[src/rtl/axi_lite_master_arb.sv]
// Round-robin AXI4-lite master: arbitrates NUM_M requesters onto one AXI4-lite port,
// one outstanding transaction at a time, with a one-cycle completion pulse per port.
module axi_lite_master_arb #(
  parameter int         NUM_M      = 2,
  parameter int         ADDR_WIDTH = 32,
  parameter int         DATA_WIDTH = 32,
  parameter int         STRB_WIDTH = DATA_WIDTH/8,
  parameter logic [2:0] PROT       = 3'b000
) (
  input  logic                             ACLK,
  input  logic                             ARESET,
  input  logic [NUM_M-1:0]                 M_access,
  input  logic [NUM_M-1:0]                 M_rd0_wr1,
  input  logic [NUM_M*ADDR_WIDTH-1:0]      M_addr,
  input  logic [NUM_M*DATA_WIDTH-1:0]      M_write_data,
  input  logic [NUM_M*STRB_WIDTH-1:0]      M_write_strobe,
  output logic [NUM_M-1:0]                 ready_M,
  output logic [NUM_M-1:0]                 resp_valid_M,
  output logic [NUM_M-1:0]                 read_data_valid_M,
  output logic [DATA_WIDTH-1:0]            read_data_M,
  output logic [1:0]                       resp_M,
  output logic                             AWVALID,
  input  logic                             AWREADY,
  output logic [ADDR_WIDTH-1:0]            AWADDR,
  output logic [2:0]                       AWPROT,
  output logic                             WVALID,
  input  logic                             WREADY,
  output logic [DATA_WIDTH-1:0]            WDATA,
  output logic [STRB_WIDTH-1:0]            WSTRB,
  input  logic                             BVALID,
  output logic                             BREADY,
  input  logic [1:0]                       BRESP,
  output logic                             ARVALID,
  input  logic                             ARREADY,
  output logic [ADDR_WIDTH-1:0]            ARADDR,
  output logic [2:0]                       ARPROT,
  input  logic                             RVALID,
  output logic                             RREADY,
  input  logic [DATA_WIDTH-1:0]            RDATA,
  input  logic [1:0]                       RRESP
);

  localparam int GW = (NUM_M > 1) ? $clog2(NUM_M) : 1;
  localparam int IW = GW + 1;

  typedef enum logic [2:0] {S_IDLE, S_WADDR, S_WRESP, S_RADDR, S_RDATA, S_DONE} state_t;

  state_t                                r_state, w_next;
  logic [GW-1:0]                         r_last;
  logic [ADDR_WIDTH-1:0]                 r_addr;
  logic [DATA_WIDTH-1:0]                 r_wdata;
  logic [STRB_WIDTH-1:0]                 r_strb;
  logic                                  r_wr;
  logic                                  r_aw_done, r_w_done;
  logic [1:0]                            r_resp;
  logic [DATA_WIDTH-1:0]                 r_rdata;

  logic [NUM_M-1:0][ADDR_WIDTH-1:0]      w_addr_arr;
  logic [NUM_M-1:0][DATA_WIDTH-1:0]      w_data_arr;
  logic [NUM_M-1:0][STRB_WIDTH-1:0]      w_strb_arr;
  logic [IW-1:0]                         w_idx;
  logic [GW-1:0]                         w_grant;
  logic                                  w_found;
  logic                                  w_accept;

  assign w_addr_arr = M_addr;
  assign w_data_arr = M_write_data;
  assign w_strb_arr = M_write_strobe;
  assign AWPROT     = PROT;
  assign ARPROT     = PROT;

  // Cyclic search starting one past the previous winner; first requester found wins.
  always_comb begin
    w_found = 1'b0;
    w_grant = '0;
    w_idx   = '0;
    for (int k = 1; k <= NUM_M; k++) begin
      w_idx = {1'b0, r_last} + IW'(k);
      if (w_idx >= IW'(NUM_M)) w_idx = w_idx - IW'(NUM_M);
      if (!w_found && M_access[w_idx[GW-1:0]]) begin
        w_found = 1'b1;
        w_grant = w_idx[GW-1:0];
      end
    end
  end

  assign w_accept = (r_state == S_IDLE) && w_found && !ARESET;

  always_ff @(posedge ACLK) begin
    if (ARESET) r_state <= S_IDLE;
    else        r_state <= w_next;
  end

  always_comb begin
    w_next            = r_state;
    ready_M           = '0;
    resp_valid_M      = '0;
    read_data_valid_M = '0;
    read_data_M       = '0;
    resp_M            = '0;
    AWVALID           = 1'b0;
    AWADDR            = '0;
    WVALID            = 1'b0;
    WDATA             = '0;
    WSTRB             = '0;
    BREADY            = 1'b0;
    ARVALID           = 1'b0;
    ARADDR            = '0;
    RREADY            = 1'b0;
    case (r_state)
      S_IDLE: begin
        if (w_accept) begin
          ready_M[w_grant] = 1'b1;
          w_next = M_rd0_wr1[w_grant] ? S_WADDR : S_RADDR;
        end
      end
      S_WADDR: begin
        AWVALID = !r_aw_done;
        WVALID  = !r_w_done;
        AWADDR  = r_addr;
        WDATA   = r_wdata;
        WSTRB   = r_strb;
        if ((r_aw_done || AWREADY) && (r_w_done || WREADY)) w_next = S_WRESP;
      end
      S_WRESP: begin
        BREADY = 1'b1;
        if (BVALID) w_next = S_DONE;
      end
      S_RADDR: begin
        ARVALID = 1'b1;
        ARADDR  = r_addr;
        if (ARREADY) w_next = S_RDATA;
      end
      S_RDATA: begin
        RREADY = 1'b1;
        if (RVALID) w_next = S_DONE;
      end
      S_DONE: begin
        resp_valid_M[r_last] = 1'b1;
        resp_M               = r_resp;
        if (!r_wr) begin
          read_data_valid_M[r_last] = 1'b1;
          read_data_M               = r_rdata;
        end
        w_next = S_IDLE;
      end
      default: w_next = S_IDLE;
    endcase
  end

  always_ff @(posedge ACLK) begin
    if (ARESET) begin
      r_last    <= GW'(NUM_M - 1);
      r_addr    <= '0;
      r_wdata   <= '0;
      r_strb    <= '0;
      r_wr      <= 1'b0;
      r_aw_done <= 1'b0;
      r_w_done  <= 1'b0;
      r_resp    <= '0;
      r_rdata   <= '0;
    end else begin
      if (w_accept) begin
        r_last    <= w_grant;
        r_addr    <= w_addr_arr[w_grant];
        r_wdata   <= w_data_arr[w_grant];
        r_strb    <= w_strb_arr[w_grant];
        r_wr      <= M_rd0_wr1[w_grant];
        r_aw_done <= 1'b0;
        r_w_done  <= 1'b0;
      end
      if (AWVALID && AWREADY) r_aw_done <= 1'b1;
      if (WVALID && WREADY)   r_w_done  <= 1'b1;
      if (BREADY && BVALID)   r_resp    <= BRESP;
      if (RREADY && RVALID) begin
        r_resp  <= RRESP;
        r_rdata <= RDATA;
      end
    end
  end

endmodule
[config.mk]
export PLATFORM = asap7
export DESIGN_NAME = axi_lite_master_arb
export DESIGN_NICKNAME = d
export VERILOG_FILES = /design/src/rtl/axi_lite_master_arb.sv
export SDC_FILE = /design/constraint.sdc
export NUM_CORES = 1
export LEC_CHECK = 0
export BUFFER_PORTS_ARGS = -buffer_cell BUFx2_ASAP7_75t_R
export CORE_ASPECT_RATIO = 0.9
export CORE_UTILIZATION = 41
export CORNER = TC
export CTS_CLUSTER_SIZE = 12
export DETAILED_ROUTE_END_ITERATION = 7
export MAX_ROUTING_LAYER = M5
export PLACE_DENSITY = 0.78
export SLEW_MARGIN = 10
export SYNTH_ARGS = -nofsm -noshare
export SYNTH_HDL_FRONTEND = slang
export SYNTH_SLANG_ARGS = --single-unit
[constraint.sdc]
# times in ps, capacitances in fF
create_clock -name ACLK -period 210 [get_ports ACLK]
set_input_delay 10.5 -clock ACLK [delete_from_list [all_inputs] [get_ports ACLK]]
set_output_delay 10.5 -clock ACLK [all_outputs]
set_load 1 [all_outputs]
==> results.yml, run 1 <==
outcome:
  outcome: "complete, but fails checks"
  failing_checks: "negative setup slack"
synth:
  seq_area_frac_synth_pct: 35.4
  post_synth_instance_area_sq_um: 89.7
  ys_seq_elements: 109
  synth_top_cells_by_area: "DFFHQNx1_ASAP7_75t_R (35%), NOR2x1_ASAP7_75t_R (14%), OA211x2_ASAP7_75t_R (11%)"
  synth.lib_cells_used.distinct: 28
  syn-instance-count: 730
  synth_top_area_cell: "DFFHQNx1_ASAP7_75t_R"
  ys.warnings.count: 1
  netlist_top_cells_count: "NOR2x1_ASAP7_75t_R (141), DFFHQNx1_ASAP7_75t_R (109), NAND2x1_ASAP7_75t_R (85)"
  synth_async_sr_flop_share_pct: 0
  most_frequently_used_flop_master_after_synthesis: "DFFHQNx1_ASAP7_75t_R"
  synth_top_cell_area_share_pct: 35.4
  synthMostInstantiatedCell: "NOR2x1_ASAP7_75t_R"
  syn-mean-instance-area_sq_um: 0.123
worst_setup_path:
  timing.critical_path.slowest_stage_cell: "DFFHQNx1_ASAP7_75t_R"
  cp.buffers_inverters: 5
  crit_fanout: 7
  cp.arrival_ps: 304
  cpLargestDelayFamily: "buffers and inverters"
  critical_path.cell_chain: "BUFx3, INVx4, BUFx6f, AND3x4, NAND2x2, BUFx6f, NOR2x1, BUFx3"
  critPathCaptureType: "output pin"
  worst-setup-path-type: "reg2out"
  timing.critical_path.required_ps: 200
  regToRegSetupSlack_ps: -61
  critical-path-max-stage-delay_ps: 64
  worstSetupStartpointType: "flip-flop"
sta:
  rsz0062_at_grt: "true"
  achievable-frequency_mhz: 3180
  final_number_of_max_transition_violations: 0
  maxSlewHeadroom_pct: 74.0
  layout_min_cycle_time_ps: 315
  hold_viol_final: 0
  min_period_over_period_pct: 150
  final_number_of_setup_violating_endpoints: 254
  skew_ps: 4.86
  whs_ps: 2.44
  fin_ws_ps: -105
  worst_pin_slew_ps: 83.2
floorplanning:
  core_area_sq_um: 214
  core.rowCount: 51
  floorplan.io_pins: 334
  floorplan.initialDensity_pct: 41.9
  die_area_sq_um: 282
  die_w_microns: 17.6
  floorplan.die.height_microns: 16.0
route:
  dr_wl_m4_microns: 363
  drt-total-wl_mm: 3.41
  detail_route.vias_per_cell: 6.63
  via_count: 9726
  ant_nets: 0
  drt-m2-wl_mm: 1.05
  wl_per_cell_microns: 2.32
  wl_m3_mm: 1.76
  drc_errors: 0
  drt_iter0_drc: 155
  drt-pass1-iter-count: 4
power:
  power.sequential.fraction_pct: 32.6
  leakagePower_uw: 0.178
  power.share.combinational_pct: 56.4
  vdd_ir_drop_max_v: 0.00867
  cellPowerDensity_nw_per_um2: 21500
  netSwitchingFraction_pct: 37.8
  switching_component_of_the_power_uw: 1320
  clkPwrFrac_pct: 11.0
  power_report.internal_total_uw: 2180
place:
  detailedPlacementHpwl_mm: 1.84
  portBuffers: 327
  dp_slack_ps: -38.0
  place_congestion: 0.618
finish:
  antenna_cells_inserted: 0
  layout.nets: 1544
  drive_above_1_share_pct: 76.0
  filler_cell_count: 756
  area_growth_pct: 80.8
global_routing:
  remaining_global_route_overflow: 0
  grt_first_pass_wirelength_mm: 4.95
  grt_pass1_vias: 9444
  grt_util_all_layers_pct: 17.8
  grt_max_degree: 47
cts:
  numCtsBuffers: 9
  clock_path_buffers: 2
  clock_sink_count: 109
  tritoncts: "done"
  clkLatencyLatePin_ps: 69
  cts.root.buffer_cell: "BUFx4_ASAP7_75t_R"
  cts.reportedPaths.clkPinSlew_ps: 35
  cts.htree.levels: 3
flow_run:
  cap_viol_max_count: 0
hold_path:
  timing.hold.worst.class: "in2reg"
[flip-flops by register name, summed over array words and instances (netlist names)]
signal	cells
r_addr	32
r_aw_done	1
r_last	1
r_rdata	32
r_resp	2
r_state	3
r_strb	4
r_w_done	1
r_wdata	32
r_wr	1
[per-stage QoR]
step / total power (uW) / utilization, % / TNS, ps / cell area, sq um / cells
after floorplan: 2050 / - / -1778 / 93.4 / 735
after global placement: 2250 / 55.4 / -4706 / 119 / 1138
after detailed placement: 2260 / 55.4 / -5056 / 119 / 1138
after CTS: 3300 / 72.7 / -16752 / 156 / 1447
after global routing: 3580 / 75.8 / -20066 / 162 / 1468
final: 3500 / 75.8 / -18049 / 162 / 1468
[final cells by class]
class,count,area (sq um),share of cell area (%)
tie cells,6,0.262,0.162
multi-input cells,538,61.3,37.7
clock buffers,11,1.47,0.907
flip-flops and latches,109,31.8,19.6
inverters,11,0.627,0.386
well taps,102,2.97,1.83
clock inverters,5,0.991,0.611
repair buffers,686,62.9,38.8
[placed cells by master, fill, tap and decap left out, types with 5 or more instances in the layout]
| master | netlist | final |
|---|---|---|
| NAND2x2_ASAP7_75t_R | 1 | 52 |
| OAI21x1_ASAP7_75t_R | 25 | 25 |
| BUFx12f_ASAP7_75t_R | 0 | 32 |
| AND2x4_ASAP7_75t_R | 0 | 5 |
| AOI21x1_ASAP7_75t_R | 21 | 21 |
| NOR2x2_ASAP7_75t_R | 0 | 103 |
| AND3x1_ASAP7_75t_R | 10 | 7 |
| OR3x1_ASAP7_75t_R | 23 | 21 |
| BUFx4_ASAP7_75t_R | 0 | 9 |
| BUFx3_ASAP7_75t_R | 9 | 162 |
| TIELOx1_ASAP7_75t_R | 1 | 6 |
| INVx1_ASAP7_75t_R | 8 | 7 |
| DFFHQNx1_ASAP7_75t_R | 109 | 109 |
| BUFx6f_ASAP7_75t_R | 9 | 43 |
| OA211x2_ASAP7_75t_R | 83 | 83 |
| AO21x1_ASAP7_75t_R | 55 | 55 |
| NOR2x1_ASAP7_75t_R | 141 | 38 |
| AND2x2_ASAP7_75t_R | 77 | 74 |
| BUFx2_ASAP7_75t_R | 53 | 444 |
| NAND2x1_ASAP7_75t_R | 85 | 34 |
[cell families after synthesis]
kind of cell,synth area share (%)
buffers and inverters,7.83
other,0.0487
AO/OA/AOI/OAI,23.1
flip-flops,35.4
AND/OR/NAND/NOR,33.6
[worst paths after layout]
| path | cells after the start | endpoint | start |
|---|---|---|---|
| hold / removal | 4 | r_addr[0]$_SDFFE_PP0P_ | M_addr[32] |
| hold reg to reg | 2 | r_wdata[2]$_SDFFE_PP0P_ | r_wdata[2]$_SDFFE_PP0P_ |
| setup reg to reg | 8 | r_addr[17]$_SDFFE_PP0P_ | r_state[0]$_SDFFE_PP0P_ |
| setup / recovery | 8 | read_data_M[1] | r_state[2]$_SDFFE_PP0P_ |
[worst reg2reg max path, stage delays in order, from the launching register on]
cell	delay, ps
DFFHQNx1_ASAP7_75t_R	62
BUFx3_ASAP7_75t_R	25
BUFx6f_ASAP7_75t_R	17
AND3x4_ASAP7_75t_R	30
NAND2x2_ASAP7_75t_R	18
BUFx6f_ASAP7_75t_R	32
BUFx24_ASAP7_75t_R	32
NAND2x2_ASAP7_75t_R	16
OA211x2_ASAP7_75t_R	28
[layer usage]
layer	track usage, %	part of all wire, %	up-vias
M5	6.12	7.1	0
M4	5.19	11	221
M2	26.9	31	5065
M7	-	0	-
M6	-	0	0
M3	28.5	51	757
M1	-	-	3683
[what timing repair did]
item	CTS	global route
pin swaps	39	50
setup endpoints to repair	254	254
gates resized for setup	288	121
hold endpoints to repair	106	16
gates cloned	25	2
hold buffers	242	17
setup buffers	26	17
[power groups by stage]
stage	sequential [uW]	clock, uW	combinational [uW]
4_1_cts	1100	385	1810
3_5_place_dp	1100	0	1160
3_3_place_gp	1100	0	1160
2_1_floorplan	1080	0	969
6_report	1140	384	1970
5_1_grt	1150	399	2030
(Power assumes the default switching activity.)
==> run 2, diff against run 1 <==
--- a/config.mk
+++ b/config.mk
@@ -12,7 +12,7 @@
 export CTS_CLUSTER_SIZE = 12
 export DETAILED_ROUTE_END_ITERATION = 7
 export MAX_ROUTING_LAYER = M5
-export PLACE_DENSITY = 0.78
+export PLACE_DENSITY = 0.76
 export SLEW_MARGIN = 10
 export SYNTH_ARGS = -nofsm -noshare
 export SYNTH_HDL_FRONTEND = slang
==> constraint.sdc (replaced) <==
# times in ps, capacitances in fF
create_clock -name ACLK -period 320 [get_ports ACLK]
set_input_delay 16 -clock ACLK [delete_from_list [all_inputs] [get_ports ACLK]]
set_output_delay 16 -clock ACLK [all_outputs]
set_load 1 [all_outputs]
==> results.yml, run 2 (synthesis gave the netlist of run 1 again) <==
route:
  wl_per_cell_microns: 2.01
  ant_nets: 0
  drt-pass1-iter-count: 4
  drt-total-wl_mm: 2.69
  drt_iter0_drc: 200
  detail_route.vias_per_cell: 6.49
  drc_errors: 0
  via_count: 8711
finish:
  drive_above_1_share_pct: 61.3
  layout.nets: 1419
  top_library_cells_by_usage_in_the_layout_fill_and_taps_aside: "BUFx2_ASAP7_75t_R (531), NOR2x1_ASAP7_75t_R (141), DFFHQNx1_ASAP7_75t_R (106)"
  layout.cell_area.non_filler_sq_um: 133
  mostFrequentLayoutCell: "BUFx2_ASAP7_75t_R"
  antenna_cells_inserted: 0
  ff_latch_area_sq_um: 31.8
  area_growth_pct: 47.8
  multi_input_comb_area_sq_um: 51.1
  filler_cell_count: 1023
  largest_registers: "r_addr: 32 flops, r_rdata: 32 flops, r_wdata: 32 flops"
floorplanning:
  floorplan.die.height_microns: 16.0
  floorplan.initialDensity_pct: 41.9
  floorplan.io_pins: 334
  core.rowCount: 51
  die_area_sq_um: 282
  die_w_microns: 17.6
  core_area_sq_um: 214
global_routing:
  grt_max_degree: 64
  remaining_global_route_overflow: 0
  grt_first_pass_wirelength_mm: 4.16
  grt_util_all_layers_pct: 14.8
  grt_pass1_vias: 8341
sta:
  final_number_of_max_transition_violations: 0
  totalNegativeSetupSlack_ps: 0
  worst_pin_slew_ps: 211
  skew_ps: 5.96
  fin_ws_ps: 9.96
  final_number_of_setup_violating_endpoints: 0
  maxSlewHeadroom_pct: 34.1
  min_period_over_period_pct: 96.9
  hold_viol_final: 0
  layout_min_cycle_time_ps: 310
  rsz0062_at_grt: "true"
  achievable-frequency_mhz: 3230
worst_setup_path:
  timing.critical_path.slowest_stage_cell: "DFFHQNx2_ASAP7_75t_R"
  critPathCaptureType: "output pin"
  timing.critical_path.required_ps: 304
  rr_worst_depth: 7
  cp.arrival_ps: 294
  worst-setup-path-type: "reg2out"
  critical_path.cell_chain: "INVx4, AND3x2, NAND2x2, BUFx12f, NOR2x1, BUFx2"
  critical-path-max-stage-delay_ps: 82
  crit_fanout: 17
  worstSetupStartpointType: "flip-flop"
cts:
  numCtsBuffers: 9
  cts.reportedPaths.clkPinSlew_ps: 38
  clock_sink_count: 109
  tritoncts: "done"
  clkLatencyLatePin_ps: 69
  cts.root.buffer_cell: "BUFx4_ASAP7_75t_R"
  cts.htree.levels: 3
  clock_path_buffers: 2
hold_path:
  min_path_cells: 4
  timing.hold.worst.class: "in2reg"
place:
  dp_slack_ps: 32.3
  place_congestion: 0.599
  portBuffers: 327
  detailedPlacementHpwl_mm: 1.83
  place_area_sq_um: 113
power:
  leakagePower_uw: 0.127
  p_total_uw: 1770
  vdd_ir_drop_max_v: 0.00465
  cellPowerDensity_nw_per_um2: 13300
outcome:
  outcome: "finished clean"
flow_run:
  cap_viol_max_count: 0
[run 2: changes by cell type in the layout (fill, tap and decap cells not counted), sizes merged]
cell  previous run  this run
AND2            80        77
BUF            697       577
INV             14        13
OR2              3         2
[run 2: area by class of cell]
cell class              instances  area share, %
well taps                     102           2.24
multi-input cells             534           38.5
flip-flops and latches        109           24.0
clock buffers                  12           1.68
clock inverters                 4          0.660
repair buffers                565           32.2
tie cells                       6          0.198
inverters                      11          0.462
[run 2: worst paths after layout]
check | startpoint | end | slack [ps]
min reg2reg | r_wr$_SDFFE_PP0P_ | r_wr$_SDFFE_PP0P_ | 76
max | r_state[2]$_SDFFE_PP0P_ | read_data_M[28] | 10
max reg2reg | r_last$_SDFFE_PP1P_ | r_wdata[23]$_SDFFE_PP0P_ | 14
min | RDATA[26] | r_rdata[26]$_SDFFE_PP0P_ | 4
[run 2: layer usage]
metal / global-route usage [%] / vias to the layer above / wire [microns]
M4: 6.16 / 184 / 385
M2: 24.0 / 4424 / 912
M3: 21.5 / 674 / 1230
M7: - / - / 0
M6: - / 0 / 0
M5: 4.63 / 0 / 170
M1: - / 3429 / -
[run 2: report_power, final]
part,internal (uW),switching [uW]
Combinational,387,376
Sequential,592,105
Clock,153,152
[run 2: metrics by stage]
stage	util, %	cells	hold slack [ps]
after floorplan	-	735	24.3
after global placement	52.7	1109	42.3
after detailed placement	52.7	1109	42.8
after CTS	61.5	1336	0.109
after global routing	61.9	1343	0.449
final	61.9	1343	3.75
[run 2: what timing repair did]
| action | 4_1_cts | 5_1_grt |
|---|---|---|
| hold endpoints to repair | 108 | 1 |
| hold buffers | 203 | 1 |
| resized for setup | 7 | 9 |
| pin swaps | 0 | 1 |
| gates cloned | 0 | 2 |
| endpoints found under the setup margin | 121 | 100 |
| setup buffers | 8 | 4 |
[run 2: worst max-delay path: cells and delay by family (launching register included)]
kind	cells	cell delay (ps)
simple gates	3	70
flops	1	82
buf+inv	3	68
==> run 3, diff against run 2 <==
--- a/config.mk
+++ b/config.mk
@@ -5,14 +5,14 @@
 export SDC_FILE = /design/constraint.sdc
 export NUM_CORES = 1
 export LEC_CHECK = 0
-export BUFFER_PORTS_ARGS = -buffer_cell BUFx2_ASAP7_75t_R
 export CORE_ASPECT_RATIO = 0.9
 export CORE_UTILIZATION = 41
 export CORNER = TC
 export CTS_CLUSTER_SIZE = 12
 export DETAILED_ROUTE_END_ITERATION = 7
+export DONT_BUFFER_PORTS = 1
 export MAX_ROUTING_LAYER = M5
-export PLACE_DENSITY = 0.76
+export PLACE_DENSITY = 0.62
 export SLEW_MARGIN = 10
 export SYNTH_ARGS = -nofsm -noshare
 export SYNTH_HDL_FRONTEND = slang
==> results.yml, run 3 (synthesis gave the netlist of run 1 again) <==
finish:
  finalCoreUtilization_pct: 54.0
  largest_registers: "r_addr: 32 flops, r_rdata: 32 flops, r_wdata: 32 flops"
  area_growth_pct: 28.9
  filler_cell_count: 959
  antenna_cells_inserted: 0
  layout.nets: 1187
  drive_above_1_share_pct: 54.5
  mostFrequentLayoutCell: "BUFx2_ASAP7_75t_R"
  top_library_cells_by_usage_in_the_layout_fill_and_taps_aside: "BUFx2_ASAP7_75t_R (312), NOR2x1_ASAP7_75t_R (113), DFFHQNx1_ASAP7_75t_R (109)"
route:
  wl_per_cell_microns: 2.30
  detail_route.vias_per_cell: 7.07
  ant_nets: 0
  drc_errors: 0
  drt_iter0_drc: 184
  via_count: 7854
  drt-total-wl_mm: 2.56
  drt-pass1-iter-count: 3
power:
  power.share.combinational_pct: 44.7
  power_report.internal_total_uw: 1020
  leakagePower_uw: 0.101
  clkPwrFrac_pct: 12.7
  vdd_ir_drop_max_v: 0.00524
  power.sequential.fraction_pct: 42.5
  p_total_uw: 1650
  switching_component_of_the_power_uw: 628
  netSwitchingFraction_pct: 38.1
  cellPowerDensity_nw_per_um2: 14200
sta:
  hold_viol_final: 0
  final_number_of_setup_violating_endpoints: 0
  rsz0062_at_grt: "true"
  skew_ps: 5.67
  layout_min_cycle_time_ps: 307
  final_number_of_max_transition_violations: 0
  achievable-frequency_mhz: 3250
  min_period_over_period_pct: 96.0
  worst_pin_slew_ps: 142
  fin_ws_ps: 12.7
  whs_ps: 4.73
  maxSlewHeadroom_pct: 55.7
floorplanning:
  floorplan.initialDensity_pct: 41.9
  die_area_sq_um: 282
  die_w_microns: 17.6
  core_area_sq_um: 214
  floorplan.io_pins: 334
  core.rowCount: 51
  floorplan.die.height_microns: 16.0
cts:
  numCtsBuffers: 9
  cts.root.buffer_cell: "BUFx4_ASAP7_75t_R"
  cts.reportedPaths.clkPinSlew_ps: 33
  cts.htree.levels: 3
  clock_path_buffers: 2
  clkLatencyLatePin_ps: 69
  clock_sink_count: 109
  tritoncts: "done"
global_routing:
  grt_pass1_vias: 6947
  remaining_global_route_overflow: 0
  grt_first_pass_wirelength_mm: 3.52
  grt_max_degree: 71
  grt_util_all_layers_pct: 12.5
flow_run:
  cap_viol_max_count: 0
worst_setup_path:
  cp.arrival_ps: 291
  worstSetupStartpointType: "flip-flop"
  timing.critical_path.required_ps: 304
  worst-setup-path-type: "reg2out"
  critPathCaptureType: "output pin"
  crit_fanout: 17
place:
  dp_slack_ps: 51.4
  place_congestion: 0.619
  detailedPlacementHpwl_mm: 1.63
  portBuffers: 0
outcome:
  outcome: "finished clean"
hold_path:
  timing.hold.worst.class: "in2reg"
## run 3: changes by cell type in the layout (fill, tap and decap cells not counted), sizes merged
cell  change
BUF     -233
INV       +1
## run 3: power by group through the flow
stage	registers [uW]	clock network [uW]	logic, uW
final	700	210	736
after global routing	706	225	772
after CTS	692	215	659
after detailed placement	710	0	567
after global placement	709	0	557
after floorplan	697	0	560
## run 3: metal layers
metal  wire length [microns]  track usage, %
M5                       195            4.44
M3                      1180            17.8
M2                       854            20.0
M7                         0               -
M6                         0               -
M4                       330            5.22
## run 3: path summary, 6_finish.rpt
| path | startpoint | to | slack [ps] | cells past startpoint |
|---|---|---|---|---|
| max | r_state[0]$_SDFFE_PP0P_ | read_data_M[21] | 13 | 6 |
| min | BVALID | r_resp[1]$_SDFFE_PP0P_ | 5 | 4 |
| max reg2reg | r_state[2]$_SDFFE_PP0P_ | r_resp[0]$_SDFFE_PP0P_ | 23 | 8 |
| min reg2reg | r_wdata[2]$_SDFFE_PP0P_ | r_wdata[2]$_SDFFE_PP0P_ | 81 | 3 |
## run 3: through the flow
stage               instance area [sq um]  instances  setup TNS, ps
floorplan                            90.0        735              0
global placement                     88.6        782              0
detailed placement                   88.6        782              0
CTS                                   103        960              0
global route                          116       1111          -5.53
finish                                116       1111              0
## run 3: layout make-up
cell class	instances	area (sq um)	area share [%]
Clock buffer	11	1.06	0.920
Clock inverter	5	0.933	0.807
Inverter	11	0.612	0.530
Multi-Input combinational cell	534	52.5	45.4
Sequential cell	109	31.8	27.5
Tap cell	102	2.97	2.57
Tie cell	6	0.262	0.227
Timing Repair Buffer	333	25.5	22.0
## run 3: repair_timing
item	4_1_cts	5_1_grt
gates resized for setup	11	44
gates cloned	0	1
pin swaps	0	1
setup endpoints to repair	118	119
hold buffers	161	149
hold endpoints to repair	108	93
setup buffers	1	1
## run 3: worst max-delay path, stage by stage, from the launching register on
cell and delay, ps:
DFFHQNx1_ASAP7_75t_R 62, BUFx6f_ASAP7_75t_R 27, INVx1_ASAP7_75t_R 12, AND3x1_ASAP7_75t_R 33, NAND2x1_ASAP7_75t_R 20, BUFx12_ASAP7_75t_R 36
NOR2x1_ASAP7_75t_R 21
